`config.mk`:
```
export PLATFORM = ihp-sg13g2
export DESIGN_NAME = mem_port_arbiter
export DESIGN_NICKNAME = d
export VERILOG_FILES = /design/src/rtl/mem_port_arbiter_pkg.sv /design/src/rtl/mem_port_arbiter_arb_select.sv /design/src/rtl/mem_port_arbiter.sv
export SDC_FILE = /design/constraint.sdc
export NUM_CORES = 1
export LEC_CHECK = 0
export ABC_AREA = 1
export BUFFER_PORTS_ARGS = -buffer_cell sg13g2_buf_2
export CAP_MARGIN = 5
export CORE_MARGIN = 24
export CORE_UTILIZATION = 41
export DETAILED_ROUTE_END_ITERATION = 8
export PLACE_DENSITY = 0.67
export SYNTH_ARGS = -nofsm -noshare
export SYNTH_HDL_FRONTEND = slang
export SYNTH_SLANG_ARGS = --single-unit
```
`constraint.sdc`:
```
create_clock -name clock -period 0.98 [get_ports clock]
set_input_delay 0.196 -clock clock [delete_from_list [all_inputs] [get_ports clock]]
set_output_delay 0.196 -clock clock [all_outputs]
set_load 0.05 [all_outputs]
```
`src/rtl/mem_port_arbiter_pkg.sv`:
```
// mem_port_arbiter_pkg: shared states, size codes and default parameters for the
// fetch/data memory port arbiter.
package mem_port_arbiter_pkg;
   typedef enum logic [1:0] {IDLE, ACCESS, DONE} state_t;
   localparam logic [1:0] SIZE_B = 2'b00;
   localparam logic [1:0] SIZE_H = 2'b01;
   localparam logic [1:0] SIZE_W = 2'b10;
   localparam logic [1:0] SIZE_D = 2'b11;
   localparam logic [1:0] SIZE_FETCH = SIZE_D;
   localparam int ADDR_W_DEF = 64;
   localparam int DATA_W_DEF = 64;
   localparam int TIMEOUT_DEF = 15;
endpackage

```
`src/rtl/mem_port_arbiter_arb_select.sv`:
```
// arb_select: grant decision between fetch and data requesters; data wins unless
// both request and data was the last one granted.
module arb_select (
   input  logic i_req,
   input  logic d_req,
   input  logic last_d,
   output logic grant_d
);
   assign grant_d = d_req && !(i_req && last_d);
endmodule

```
`src/rtl/mem_port_arbiter.sv`:
```
// mem_port_arbiter: two-requester (fetch/data) single memory port with timeout abort.
// Define MEM_PORT_ARB_RR_EN for round-robin on simultaneous requests; default is data priority.
module mem_port_arbiter
   import mem_port_arbiter_pkg::*;
#(
   parameter int ADDR_W  = ADDR_W_DEF,
   parameter int DATA_W  = DATA_W_DEF,
   parameter int TIMEOUT = TIMEOUT_DEF
) (
   input  logic              clock,
   input  logic              reset,
   input  logic              i_req,
   input  logic [ADDR_W-1:0] i_addr,
   output logic [DATA_W-1:0] i_rdata,
   output logic              i_ack,
   input  logic              d_req,
   input  logic              d_we,
   input  logic [ADDR_W-1:0] d_addr,
   input  logic [DATA_W-1:0] d_wdata,
   input  logic [1:0]        d_size,
   output logic [DATA_W-1:0] d_rdata,
   output logic              d_ack,
   output logic              m_req,
   output logic              m_we,
   output logic [ADDR_W-1:0] m_addr,
   output logic [DATA_W-1:0] m_wdata,
   output logic [1:0]        m_size,
   input  logic [DATA_W-1:0] m_rdata,
   input  logic              m_ready,
   output logic              busy,
   output logic              timeout_err
);
   localparam int CW = $clog2(TIMEOUT + 1);

   state_t            state_q, state_d;
   logic [CW-1:0]     cnt_q, cnt_d;
   logic              win_d_q, win_d_d, to_q, to_d, we_q, we_d;
   logic [ADDR_W-1:0] addr_q, addr_d;
   logic [DATA_W-1:0] wdata_q, wdata_d, i_rdata_q, i_rdata_d, d_rdata_q, d_rdata_d, rd;
   logic [1:0]        size_q, size_d;
   logic              grant_d, last_d;

`ifdef MEM_PORT_ARB_RR_EN
   logic last_d_q;
   always_ff @(posedge clock) begin
      if (!reset) last_d_q <= 1'b0;
      else if (state_q == IDLE && (i_req || d_req)) last_d_q <= grant_d;
   end
   assign last_d = last_d_q;
`else
   assign last_d = 1'b0;
`endif

   arb_select u_arb (.i_req(i_req), .d_req(d_req), .last_d(last_d), .grant_d(grant_d));

   always_comb begin
      state_d   = state_q;
      cnt_d     = cnt_q;
      win_d_d   = win_d_q;
      to_d      = to_q;
      we_d      = we_q;
      addr_d    = addr_q;
      wdata_d   = wdata_q;
      size_d    = size_q;
      i_rdata_d = i_rdata_q;
      d_rdata_d = d_rdata_q;
      rd        = (m_ready && !we_q) ? m_rdata : '0;
      case (state_q)
         IDLE: if (i_req || d_req) begin
            state_d = ACCESS;
            cnt_d   = '0;
            to_d    = 1'b0;
            win_d_d = grant_d;
            we_d    = grant_d && d_we;
            addr_d  = grant_d ? d_addr : i_addr;
            wdata_d = grant_d ? d_wdata : '0;
            size_d  = grant_d ? d_size : SIZE_FETCH;
         end
         ACCESS: if (m_ready || cnt_q == CW'(TIMEOUT - 1)) begin
            // m_ready on the final allowed cycle still counts as success
            state_d = DONE;
            to_d    = !m_ready;
            if (win_d_q) d_rdata_d = rd;
            else i_rdata_d = rd;
         end else begin
            cnt_d = cnt_q + CW'(1);
         end
         default: state_d = IDLE;
      endcase
   end

   always_ff @(posedge clock) begin
      if (!reset) begin
         state_q   <= IDLE;
         cnt_q     <= '0;
         win_d_q   <= 1'b0;
         to_q      <= 1'b0;
         we_q      <= 1'b0;
         addr_q    <= '0;
         wdata_q   <= '0;
         size_q    <= '0;
         i_rdata_q <= '0;
         d_rdata_q <= '0;
      end else begin
         state_q   <= state_d;
         cnt_q     <= cnt_d;
         win_d_q   <= win_d_d;
         to_q      <= to_d;
         we_q      <= we_d;
         addr_q    <= addr_d;
         wdata_q   <= wdata_d;
         size_q    <= size_d;
         i_rdata_q <= i_rdata_d;
         d_rdata_q <= d_rdata_d;
      end
   end

   assign m_req       = state_q == ACCESS;
   assign m_we        = we_q;
   assign m_addr      = addr_q;
   assign m_wdata     = wdata_q;
   assign m_size      = size_q;
   assign i_ack       = state_q == DONE && !win_d_q;
   assign d_ack       = state_q == DONE && win_d_q;
   assign i_rdata     = i_rdata_q;
   assign d_rdata     = d_rdata_q;
   assign busy        = state_q != IDLE;
   assign timeout_err = state_q == DONE && to_q;
endmodule

```
Yosys cells after proc, flatten, opt, wreduce, memory -nomap -nowiden

Index checks and enable logic that the tools add are counted.

Flip-flop bits (word level): 267
Output and inout bits: 264
Logic and storage cells: 50
Bits of input ports: 264

Add/subtract/negate cells: 1
Reduce and logical (&&, ||, !) cells: 19
Bitwise gates (word level): 1
Muxes and demuxes: 13
Equal/unequal tests: 6

Operators with widths:

| cell                                                   | number |
|---|---|
| two-way mux 64 bit                                     | 3 |
| AND reduction 3 bit                                    | 4 |
| two-way mux 4 bit                                      | 2 |
| one-hot mux 4 bit (2 select lines)                     | 1 |
| two-way mux 2 bit                                      | 3 |
| logical AND 1 bit                                      | 5 |
| adder 4 x 1 -> 4 bit (second input constant)           | 1 |
| equality test 4 bit (second input constant)            | 1 |
| inequality test 2 bit (second input constant)          | 2 |
| one-hot mux 2 bit (2 select lines)                     | 1 |
| AND reduction 2 bit                                    | 2 |
| nonzero test 2 bit                                     | 2 |
| logical NOT 1 bit                                      | 3 |
| equality test 2 x 1 -> 1 bit (second input constant)   | 1 |
| equality test 2 bit (second input constant)            | 1 |
| logical NOT 2 bit                                      | 1 |
| logical OR 1 bit                                       | 2 |
| two-way mux 1 bit                                      | 2 |
| inequality test 2 x 1 -> 1 bit (second input constant) | 1 |
| one-hot mux 1 bit (2 select lines)                     | 1 |
| inverter 1 bit                                         | 1 |

Depth between registers and ports, before layout

Gate-level depths: netlist (run 1).

Depth in word-level cells: 4
Mapped depth: 10
Gate-level depth less buffers: 8

Cells and area by module

A second synthesis (run 1) with hierarchy kept.

Cell total of the unflattened synthesis: 1479
Area total of the unflattened synthesis: 23350.7 sq um

By module, submodules not included:

| module           | area each (sq um) | cells an instance | instances |
|---|---|---|---|
| mem_port_arbiter | 23328.9           | 1477              | 1 |
| arb_select       | 21.8              | 2                 | 1 |

Least setup slack after synthesis (run 1)

OpenSTA, ideal clock, no wires.

Kind: reg-to-output
Start: reg win_d_q
End: out d_ack
Arrival: 0.969 ns
Path slack: -0.185 ns
Required time: 0.784 ns
Path buffers: 2
Stages on the path, launching flop included: 5
Cell sequence: dfrbpq_1 > buf_2 > inv_1 > buf_1 > nor3_1

Word-level cells in the longest chain between the ends: 1

Ends and longest elaborated chain:

| what                   | line                    | RTL |
|---|---|---|
| from (decl)            | mem_port_arbiter.sv:37  | `logic win_d_q, win_d_d, to_q, to_d, we_q, we_d;` |
| from (signal assigned) | mem_port_arbiter.sv:107 | `win_d_q <= win_d_d;` |
| logical AND 1 bit      | mem_port_arbiter.sv:124 | `assign d_ack = state_q == DONE && win_d_q;` |
| to (decl)              | mem_port_arbiter.sv:22  | `output logic d_ack,` |

No other way between the ends.

Final worst setup path (run 1)

Start: reg state_q[1]
End: out m_req

Word-level cells in the longest chain between the ends: 1

Ends and longest elaborated chain:

| what                         | line                    | RTL |
|---|---|---|
| from (decl)                  | mem_port_arbiter.sv:35  | `state_t state_q, state_d;` |
| from (signal assigned)       | mem_port_arbiter.sv:105 | `state_q <= state_d;` |
| equality test 2 x 1 -> 1 bit | mem_port_arbiter.sv:118 | `assign m_req = state_q == ACCESS;` |
| to (decl)                    | mem_port_arbiter.sv:23  | `output logic m_req,` |

No other way between the ends.

==> results of run 1 <==
==> cells in the final DEF, fill, tap and decap left out, types with 4 or more instances in the layout <==
cell | synthesis | final
sg13g2_buf_2 | 40 | 574
sg13g2_tiehi | 1 | 267
sg13g2_dfrbpq_1 | 267 | 262
sg13g2_nand2_1 | 289 | 261
sg13g2_nor2_1 | 239 | 208
sg13g2_a21oi_1 | 138 | 135
sg13g2_buf_1 | 49 | 114
sg13g2_nor2b_1 | 110 | 110
sg13g2_buf_8 | 16 | 105
sg13g2_buf_16 | 0 | 84
sg13g2_nand4_1 | 83 | 83
sg13g2_o21ai_1 | 71 | 71
sg13g2_a22oi_1 | 65 | 65
sg13g2_inv_1 | 56 | 50
sg13g2_nor2_2 | 3 | 34
sg13g2_nand2_2 | 5 | 33
sg13g2_buf_4 | 22 | 9
sg13g2_inv_2 | 4 | 8
sg13g2_dfrbpq_2 | 0 | 5
sg13g2_nand3_1 | 4 | 4
==> cell type report <==
cell class	instances	area [um2]
inverters	61	363
multi-input cells	1013	8770
tie cells	267	1940
flip-flops and latches	267	13100
repair buffers	836	10400
clock buffers	50	2070
fillers	2845	19300
==> per-layer routing <==
layer,wire [um],global-route usage
Metal3,35400,0.195
Metal4,1960,0.00188
Metal5,14,0
Metal2,34400,0.244
==> worst max-delay path by stage <==
stage,startpoint,to,slack (ps),depth (start not counted)
floorplan,state_q[0]$_SDFFE_PN0P_,m_wdata[23]$_SDFFE_PN0P_,-9,7
global placement,d_req,m_wdata[15]$_SDFFE_PN0P_,-160,9
detailed placement,state_q[1]$_SDFFE_PN0P_,i_rdata[53]$_SDFFE_PN0P_,-340,11
CTS,state_q[1]$_SDFFE_PN0P_,m_req,-280,9
global route,state_q[1]$_SDFFE_PN0P_,m_req,-310,9
finish,state_q[1]$_SDFFE_PN0P_,m_req,-240,9
==> stage by stage <==
stage / hold WS (ps) / setup TNS, ps / utilization / total power [uW]
after floorplan: 269 / -377 / - / 18600
after global placement: 277 / -22140 / 0.571 / 20500
after detailed placement: 282 / -38450 / 0.571 / 20600
after CTS: 57.2 / -35610 / 0.640 / 31300
after global routing: 48.2 / -51300 / 0.655 / 32400
final: 90.8 / -33080 / 0.655 / 31400
==> worst reg2reg max path: stages, from the launching register on <==
cell and delay, ps:
sg13g2_dfrbpq_2 190, sg13g2_buf_8 70, sg13g2_inv_4 30, sg13g2_nand2_2 50
sg13g2_inv_2 40, sg13g2_buf_8 80, sg13g2_buf_16 70, sg13g2_buf_16 60
sg13g2_buf_1 100, sg13g2_buf_16 100, sg13g2_buf_1 70, sg13g2_o21ai_1 50
sg13g2_nor2_1 60, sg13g2_nand2_1 50, sg13g2_a21oi_1 70
==> cell families (layout without fill, tap and decap cells) <==
kind of cell,Yosys count,in the layout
AO/OA/AOI/OAI,274,274
buffers and inverters,188,947
flip-flops,267,267
other,1,267
AND/OR/NAND/NOR,739,739
==> power by group <==
group          switching, uW  internal, uW
Combinational           3080          2320
Sequential               271         15700
Clock                   3380          6730
Total                   6730         24700
==> flip-flops by register name, indices dropped and copies added, names as in the netlist <==
name,cells
m_addr,64
m_size,2
i_rdata,64
to_q,1
cnt_q,4
state_q,2
d_rdata,64
m_we,1
m_wdata,64
win_d_q,1
==> timing repair <==
item | 4_1_cts | 5_1_grt
setup buffers | 25 | 10
hold endpoints to repair | 0 | 0
resized for setup | 180 | 100
pin swaps | 39 | 36
gates cloned | 0 | 0
endpoints found under the setup margin | 268 | 271
==> results.py, run 1 <==
metrics = {
    "sta": {
        "post-route-period-util": 1.24,
        "worst_clock_skew_on_the_final_layout_ps": 7.18,
        "finalWorstSetupSlack_ps": -237,
        "drv_fanout": 0,
        "final_hold_viol_count": 0,
        "fmax_ghz": 0.822,
        "worst-slew-pin-transition_ps": 191,
        "setup_viol": 261,
        "final_max_slew_viol_count": 0,
        "clock_period_minus_worst_slack_ps": 1220,
        "rel_slew_slack": 0.924,
        "rsz0062_at_grt": "true",
    },
    "place": {
        "dpl.hpwl_mm": 58.6,
        "globalplace.congestion": 0.633,
        "pre_cts_slack_ps": -345,
        "place_area_um2": 31900,
        "buffer_ports.inserted": 527,
        "placedCellCount": 2414,
    },
    "layout": {
        "nets": 2753,
        "drive_above_1_share": 0.345,
        "syn2layout_area_growth_pct": 56.7,
        "antenna-diode-count": 0,
        "fin_cells": 2494,
        "final_design_area_no_fill_um2": 36600,
    },
    "global_routing": {
        "global_route_wire_length_before_repair_mm": 101,
        "grt_start_max_net_pins": 9,
        "grt_antenna_before_repair": 0,
        "grt.overflow.total": 0,
        "first_global_vias": 13600,
        "groute.usage.overall": 0.109,
    },
    "logic_synthesis": {
        "yosys.area_share.simple": 0.253,
        "synthesis.yosys.warnings": 1,
        "sequential_to_total_area_share_from_yosys_stat": 0.560,
        "synth.most_common_cell": "sg13g2_nand2_1",
        "post-synth-top-area-fraction": 0.560,
        "dominant_combinational_cell_family_by_area_after_synthesis": "simple AND/OR/NAND/NOR gates",
        "netlist_instances": 1469,
        "synth-xor-area-share": 0,
        "synth_area_leader_cell": "sg13g2_dfrbpq_1",
        "post_synth.cell_area_avg_um2": 15.9,
        "post_synth_instance_area_um2": 23400,
        "synth_compound_gate_area_share": 0.111,
        "ys_dominant_reg_cell": "sg13g2_dfrbpq_1",
        "synth-seq-cells": 267,
        "netlist-cell-type-count": 21,
        "synth_top_cells_by_count": "sg13g2_nand2_1 (289), sg13g2_dfrbpq_1 (267), sg13g2_nor2_1 (239), sg13g2_a21oi_1 (138), sg13g2_nor2b_1 (110)",
        "muxShareOfSynthArea": 0,
        "synthTopCellsByArea": "sg13g2_dfrbpq_1 (56%), sg13g2_nand2_1 (9.0%), sg13g2_nor2_1 (7.4%)",
    },
    "clock_tree": {
        "clk-insertion-delay-late_ps": 310,
        "clkSinkCount": 267,
        "cts_tree": "built",
        "cts.clk_slew.worst_paths_ps": 30,
        "clock_tree.htree_level_count": 3,
        "clock_tree.root_cell": "sg13g2_buf_8",
        "cts.path.max_buffers": 3,
        "hold_buffers": 0,
        "cts_inserted_buffers": 43,
    },
    "min_path": {
        "timing.hold.worst.start": "d_wdata[58]",
        "holdPathEnd": "m_wdata[58]$_SDFFE_PN0P_",
        "worst_hold_depth": 3,
        "hold_class": "input pin to register",
    },
    "run_status": {
        "failing_checks": "setup timing",
        "run_status": "complete, but fails checks",
    },
    "setup_path": {
        "category_of_the_worst_setup_path_launch_point": "register",
        "max_stage_delay_ps": 190,
        "crit_path_frequent_cell": "sg13g2_buf_16",
        "crit-reg2reg-capture": "cnt_q[3]$_SDFFE_PN0P_",
        "worst_path_max_delay_cell": "sg13g2_dfrbpq_2",
        "reg_to_reg_slack_setup_ps": -230,
        "required_time_of_the_worst_setup_path_ps": 780,
        "worstReg2RegStart": "state_q[1]$_SDFFE_PN0P_",
        "worstSetupPathType": "register to output port",
        "cell_type_group_with_the_largest_total_delay_on_the_critical_path": "buffers and inverters",
        "cp_data_arrival_time_ps": 1020,
        "cells_along_the_critical_path": "buf_8 -> inv_4 -> nand2_2 -> inv_2 -> buf_8 -> buf_16 -> buf_16 -> buf_16 -> buf_16",
        "cp_max_fo": 2,
        "worst_r2r_path_depth": 14,
        "crit_buf_inv": 8,
        "setup_crit_end_kind": "output port",
    },
    "power": {
        "ir_drop_mv": 29.1,
        "powerDensity_nw_per_um2": 859,
        "total_leakage_power_uw": 1.51,
    },
    "routing": {
        "route.vias.total": 13000,
        "route.detailed.drc": 0,
        "avgViaCountPerCell": 5.23,
        "route.final.wire_length_mm": 71.8,
        "firstDrtPassIters": 5,
        "detailedRoute.firstIterationViolations": 701,
        "wl_per_cell_um": 28.8,
        "antenna_violating_nets_post_route": 0,
    },
    "die": {
        "die_width_um": 287,
        "core.rowCount": 62,
        "floorplan.die_area_um2": 82200,
        "dieHeight_um": 287,
        "core_um2": 55900,
        "nWellTaps": 0,
        "i_o_pin_count": 528,
        "initial_utilization": 0.418,
    },
    "run": {
        "max_cap_viol_count": 0,
    },
}
(Power assumes the default switching activity.)
==> run 2, diff against run 1 <==
- RECOVER_POWER: unset -> 25
==> results.py, run 2 (same netlist as run 1, synthesis figures left out) <==
metrics = {
    "clock_tree": {
        "clock_tree.htree_level_count": 3,
        "hold_buffers": 0,
        "cts.path.max_buffers": 3,
        "cts_inserted_buffers": 43,
        "cts.clk_slew.worst_paths_ps": 30,
        "cts_tree": "built",
        "clkSinkCount": 267,
        "clk-insertion-delay-late_ps": 310,
        "clock_tree.root_cell": "sg13g2_buf_8",
    },
    "die": {
        "nWellTaps": 0,
        "core_um2": 55900,
        "i_o_pin_count": 528,
        "initial_utilization": 0.418,
        "core.rowCount": 62,
        "dieHeight_um": 287,
        "floorplan.die_area_um2": 82200,
        "die_width_um": 287,
    },
    "place": {
        "buffer_ports.inserted": 527,
        "dpl.hpwl_mm": 58.6,
        "place_area_um2": 31900,
        "pre_cts_slack_ps": -345,
        "globalplace.congestion": 0.633,
    },
    "layout": {
        "syn2layout_area_growth_pct": 56.7,
        "final_design_area_no_fill_um2": 36600,
        "finish.utilization": 0.655,
        "nets": 2753,
        "final_common_cell": "sg13g2_buf_2",
        "antenna-diode-count": 0,
        "drive_above_1_share": 0.344,
        "fillerInstances": 2847,
        "mostFrequentLayoutCells": "sg13g2_buf_2 (570), sg13g2_tiehi (267), sg13g2_dfrbpq_1 (262)",
    },
    "setup_path": {
        "required_time_of_the_worst_setup_path_ps": 780,
        "worst_setup_path_endpoint": "m_req",
        "crit_path_frequent_cell": "sg13g2_buf_16",
        "worstSetupPathType": "register to output port",
        "critPathLaunch": "state_q[1]$_SDFFE_PN0P_",
        "cp_data_arrival_time_ps": 1020,
        "cells_along_the_critical_path": "buf_8 -> inv_4 -> nand2_2 -> inv_2 -> buf_8 -> buf_16 -> buf_16 -> buf_16 -> buf_16",
        "max_stage_delay_ps": 190,
        "worst_path_max_delay_cell": "sg13g2_dfrbpq_2",
        "worstReg2RegStart": "state_q[1]$_SDFFE_PN0P_",
        "worst_r2r_path_depth": 14,
        "category_of_the_worst_setup_path_launch_point": "register",
        "reg_to_reg_slack_setup_ps": -230,
        "crit-reg2reg-capture": "cnt_q[3]$_SDFFE_PN0P_",
        "cp_max_fo": 2,
        "setup_crit_end_kind": "output port",
    },
    "routing": {
        "wl_per_cell_um": 28.8,
        "route.detailed.drc": 0,
        "detailedRoute.firstIterationViolations": 724,
        "route.final.wire_length_mm": 71.7,
        "antenna_violating_nets_post_route": 0,
        "firstDrtPassIters": 5,
        "route.vias.total": 13000,
        "avgViaCountPerCell": 5.22,
    },
    "global_routing": {
        "first_global_vias": 13600,
        "grt.overflow.total": 0,
        "grt_antenna_before_repair": 0,
        "global_route_wire_length_before_repair_mm": 101,
        "grt_start_max_net_pins": 9,
        "groute.usage.overall": 0.109,
    },
    "power": {
        "total_leakage_power_uw": 1.51,
        "powerDensity_nw_per_um2": 859,
        "ir_drop_mv": 29.0,
    },
    "sta": {
        "worst_clock_skew_on_the_final_layout_ps": 7.24,
        "rel_slew_slack": 0.908,
        "fmax_ghz": 0.821,
        "final_hold_viol_count": 0,
        "post-route-period-util": 1.24,
        "setup_viol": 262,
        "rsz0062_at_grt": "true",
        "worst-slew-pin-transition_ps": 230,
        "drv_fanout": 0,
        "finalWorstSetupSlack_ps": -237,
        "clock_period_minus_worst_slack_ps": 1220,
        "final_max_slew_viol_count": 0,
    },
    "run_status": {
        "failing_checks": "setup timing",
        "run_status": "complete, but fails checks",
    },
    "run": {
        "max_cap_viol_count": 0,
    },
    "min_path": {
        "hold_class": "input pin to register",
    },
}
-- run 2: area by class of cell --
cell class | count | area (um2) | area share
Timing Repair Buffer | 836 | 10400 | 0.283
Sequential cell | 267 | 13100 | 0.358
Multi-Input combinational cell | 1013 | 8770 | 0.240
Clock buffer | 50 | 2070 | 0.0566
Inverter | 61 | 363 | 0.00991
Tie cell | 267 | 1940 | 0.0529
-- run 2: how the worst min path moves through the flow --
stage | startpoint | end | depth (start not counted)
2_1_floorplan | to_q$_SDFFE_PN0P_ | to_q$_SDFFE_PN0P_ | 2
3_3_place_gp | m_size[0]$_SDFFE_PN0P_ | m_size[0]$_SDFFE_PN0P_ | 2
3_5_place_dp | m_size[1]$_SDFFE_PN0P_ | m_size[1]$_SDFFE_PN0P_ | 2
4_1_cts | d_wdata[58] | m_wdata[58]$_SDFFE_PN0P_ | 3
5_1_grt | d_wdata[31] | m_wdata[31]$_SDFFE_PN0P_ | 3
6_report | d_wdata[58] | m_wdata[58]$_SDFFE_PN0P_ | 3
-- run 2: repair_timing --
item,in CTS,in global routing
gates cloned,0,0
hold endpoints to repair,0,0
gates resized for setup,180,100
setup buffers,25,10
endpoints found under the setup margin,268,271
pin swaps,39,36
-- run 2: critical path: cells and delay by family, from the launching register on --
family                 cells  cell delay [ps]
flip-flops                 1              190
buffers and inverters      8              490
AND/OR/NAND/NOR            1               30
-- run 2: per-stage QoR --
| step | setup TNS (ps) | hold slack, ps | power (uW) | std cells |
|---|---|---|---|---|
| 6_report | -33090 | 90.8 | 31400 | 2494 |
| 5_1_grt | -51300 | 48.2 | 32300 | 2494 |
| 4_1_cts | -35610 | 57.2 | 31300 | 2488 |
| 3_5_place_dp | -38450 | 282 | 20600 | 2414 |
| 3_3_place_gp | -22140 | 277 | 20500 | 2407 |
| 2_1_floorplan | -377 | 269 | 18600 | 1735 |
-- run 2: layer usage --
| layer | global-route usage | wire length (um) | vias up |
|---|---|---|---|
| Metal2 | 0.244 | 34400 | 5891 |
| Metal1 | - | - | 6832 |
| Metal3 | 0.195 | 35400 | 297 |
| Metal5 | 0 | 14 | - |
| Metal4 | 0.00188 | 1950 | 2 |
-- run 2: report_power, final --
part           switching (uW)  total, uW  internal, uW
sequential                270      15900         15700
combinational            3080       5400          2320
clock                    3370      10100          6730
==> run 3, diff against run 2 <==
- CELL_PAD_IN_SITES_DETAIL_PLACEMENT: unset -> 0
- CELL_PAD_IN_SITES_GLOBAL_PLACEMENT: unset -> 1
- CORE_UTILIZATION: 41 -> 35
- PLACE_DENSITY: 0.67 -> 0.74
- SYNTH_HIERARCHICAL: unset -> 1
==> results.py, run 3 <==
metrics = {
    "die": {
        "floorplan.die_area_um2": 93800,
        "core_um2": 65400,
        "dieHeight_um": 306,
        "nWellTaps": 0,
        "initial_utilization": 0.357,
        "die_width_um": 306,
        "i_o_pin_count": 528,
        "core.rowCount": 67,
    },
    "routing": {
        "wl_per_cell_um": 29.6,
        "firstDrtPassIters": 4,
        "avgViaCountPerCell": 5.09,
        "detailedRoute.firstIterationViolations": 592,
        "dr_wl_metal3_mm": 37.4,
        "route.detailed.drc": 0,
        "route.final.wire_length_mm": 74.5,
        "detail_route.wirelength.metal2_mm": 35.8,
        "antenna_violating_nets_post_route": 0,
        "metal4_length_mm": 1.23,
        "route.vias.total": 12800,
    },
    "global_routing": {
        "grt.overflow.total": 0,
        "groute.usage.overall": 0.0992,
        "global_route_wire_length_before_repair_mm": 104,
        "first_global_vias": 13600,
        "grt_antenna_before_repair": 0,
        "grt_start_max_net_pins": 9,
    },
    "logic_synthesis": {
        "ys_dominant_reg_cell": "sg13g2_dfrbpq_1",
        "synth.most_common_cell": "sg13g2_nand2_1",
        "synth_area_leader_cell": "sg13g2_dfrbpq_1",
        "netlist_instances": 1479,
        "synth_top_cells_by_count": "sg13g2_nand2_1 (307), sg13g2_dfrbpq_1 (267), sg13g2_nor2_1 (222), sg13g2_a21oi_1 (136), sg13g2_nor2b_1 (121)",
        "sequential_to_total_area_share_from_yosys_stat": 0.560,
        "synthesis.yosys.warnings": 4,
        "post-synth-top-area-fraction": 0.560,
        "post_synth.cell_area_avg_um2": 15.8,
        "netlist-cell-type-count": 24,
        "post_synth_instance_area_um2": 23400,
        "synth-seq-cells": 267,
        "synthTopCellsByArea": "sg13g2_dfrbpq_1 (56%), sg13g2_nand2_1 (9.5%), sg13g2_nor2_1 (6.9%)",
    },
    "place": {
        "buffer_ports.inserted": 527,
        "pre_cts_slack_ps": -266,
        "globalplace.congestion": 0.639,
        "dpl.hpwl_mm": 60.3,
    },
    "power": {
        "total_leakage_power_uw": 2.05,
        "pwr-share-clk": 0.322,
        "power.internal_uw": 24800,
        "pwr-share-comb": 0.175,
        "ir_drop_mv": 17.5,
        "powerDensity_nw_per_um2": 831,
        "seq_power_share": 0.502,
        "netSwitchingFraction": 0.214,
        "p_switching_uw": 6760,
    },
    "setup_path": {
        "reg_to_reg_slack_setup_ps": -130,
        "max_stage_delay_ps": 180,
        "worstSetupPathType": "register to output port",
        "cp_max_fo": 2,
        "crit-reg2reg-capture": "d_rdata[58]$_SDFFE_PN0P_",
        "category_of_the_worst_setup_path_launch_point": "register",
        "cp_data_arrival_time_ps": 920,
        "worst_path_max_delay_cell": "sg13g2_dfrbpq_2",
        "required_time_of_the_worst_setup_path_ps": 780,
        "worstReg2RegStart": "state_q[1]$_SDFFE_PN0P_",
        "worst_r2r_path_depth": 11,
        "setup_crit_end_kind": "output port",
        "crit_path_frequent_cell": "sg13g2_buf_16",
        "cells_along_the_critical_path": "inv_2 -> nand2_2 -> inv_4 -> buf_16 -> buf_16 -> buf_16 -> buf_16",
    },
    "clock_tree": {
        "cts_tree": "built",
        "clkSinkCount": 267,
        "clk-insertion-delay-late_ps": 320,
        "cts.path.max_buffers": 3,
        "cts_inserted_buffers": 43,
        "clock_tree.root_cell": "sg13g2_buf_8",
        "cts.clk_slew.worst_paths_ps": 30,
        "clock_tree.htree_level_count": 3,
    },
    "sta": {
        "clock_period_minus_worst_slack_ps": 1110,
        "finalWorstSetupSlack_ps": -134,
        "rel_slew_slack": 0.925,
        "post-route-period-util": 1.14,
        "final_hold_viol_count": 0,
        "fmax_ghz": 0.898,
        "final_max_slew_viol_count": 0,
        "worst-slew-pin-transition_ps": 189,
        "setup_viol": 243,
        "drv_fanout": 0,
        "worst_clock_skew_on_the_final_layout_ps": 9.83,
        "rsz0062_at_grt": "true",
    },
    "layout": {
        "syn2layout_area_growth_pct": 62.9,
        "antenna-diode-count": 0,
        "nets": 2772,
        "finish.utilization": 0.582,
        "mostFrequentLayoutCells": "sg13g2_buf_2 (562), sg13g2_tiehi (267), sg13g2_dfrbpq_1 (262)",
        "drive_above_1_share": 0.398,
        "final_common_cell": "sg13g2_buf_2",
    },
    "run_status": {
        "run_status": "complete, but fails checks",
        "failing_checks": "setup timing",
    },
    "min_path": {
        "worst_hold_depth": 3,
        "hold_class": "input pin to register",
        "holdPathEnd": "m_size[1]$_SDFFE_PN0P_",
        "timing.hold.worst.start": "d_size[1]",
    },
    "run": {
        "max_cap_viol_count": 0,
    },
}
[run 3: cell count changes after synthesis, moves of 2 or more]
cell	delta
sg13g2_nand2b_1	-2
sg13g2_nand2_1	+18
sg13g2_a21oi_1	-2
sg13g2_nor2_1	-17
sg13g2_buf_1	+10
sg13g2_inv_1	+8
sg13g2_buf_8	+3
sg13g2_nor2b_1	+11
sg13g2_buf_2	+2
sg13g2_buf_4	-16
sg13g2_nand4_1	-9
[run 3: metrics by stage]
stage                     instance area, um2  hold slack [ps]  cells  setup TNS (ps)  total power [uW]
after floorplan                        25400              275   1745            -439             18400
after global placement                 32300              297   2406          -17220             20400
after detailed placement               32300              297   2409          -22280             20400
after CTS                              37000             6.87   2493          -22310             31400
after global routing                   38000             5.28   2513          -37950             32600
final                                  38000             51.5   2513          -17100             31600
[run 3: area by class of cell]
type	count	area [um2]
Clock buffer	50	2070
Fill cell	3530	27400
Inverter	69	425
Multi-Input combinational cell	1015	9240
Sequential cell	267	13100
Tie cell	268	1950
Timing Repair Buffer	844	11300
[run 3: worst max path at each step]
stage	start	end	cells past startpoint
floorplan	cnt_q[3]$_SDFFE_PN0P_	d_rdata[21]$_SDFFE_PN0P_	11
global placement	cnt_q[3]$_SDFFE_PN0P_	d_rdata[31]$_SDFFE_PN0P_	10
detailed placement	d_req	m_wdata[42]$_SDFFE_PN0P_	9
CTS	state_q[1]$_SDFFE_PN0P_	m_req	7
global route	cnt_q[1]$_SDFFE_PN0P_	d_rdata[39]$_SDFFE_PN0P_	11
finish	state_q[1]$_SDFFE_PN0P_	m_req	7
[run 3: cell families after synthesis]
kind of cell | synth area share
other cells | 0.000622
simple gates | 0.254
flops | 0.560
buf+inv | 0.0744
compound gates | 0.111
[run 3: what timing repair did]
| action | in CTS | in global routing |
|---|---|---|
| gates resized for setup | 243 | 154 |
| setup buffers | 34 | 28 |
| pin swaps | 60 | 76 |
| endpoints found under the hold margin | 0 | 1 |
| endpoints found under the setup margin | 246 | 278 |
| cloned | 0 | 0 |
| hold buffers | 0 | 1 |
[run 3: worst max-delay path, delay by kind of cell, from the launching register on]
family / cells / cell delay, ps
simple gates: 1 / 70
flops: 1 / 180
buf+inv: 6 / 340
[run 3: layer usage]
| metal | up-vias | GRT usage | part of all wire |
|---|---|---|---|
| Metal1 | 6844 | - | - |
| Metal2 | 5762 | 0.216 | 0.48 |
| Metal3 | 181 | 0.183 | 0.50 |
| Metal4 | 2 | 0.000637 | 0.017 |
| Metal5 | - | 0 | 0.000027 |
[run 3: power by group through the flow]
stage	sequential (uW)	clock [uW]	combinational, uW
2_1_floorplan	16900	0	1440
3_3_place_gp	16000	0	4440
3_5_place_dp	16000	0	4470
4_1_cts	15900	10300	5240
5_1_grt	15900	10700	5890
6_report	15900	10200	5540
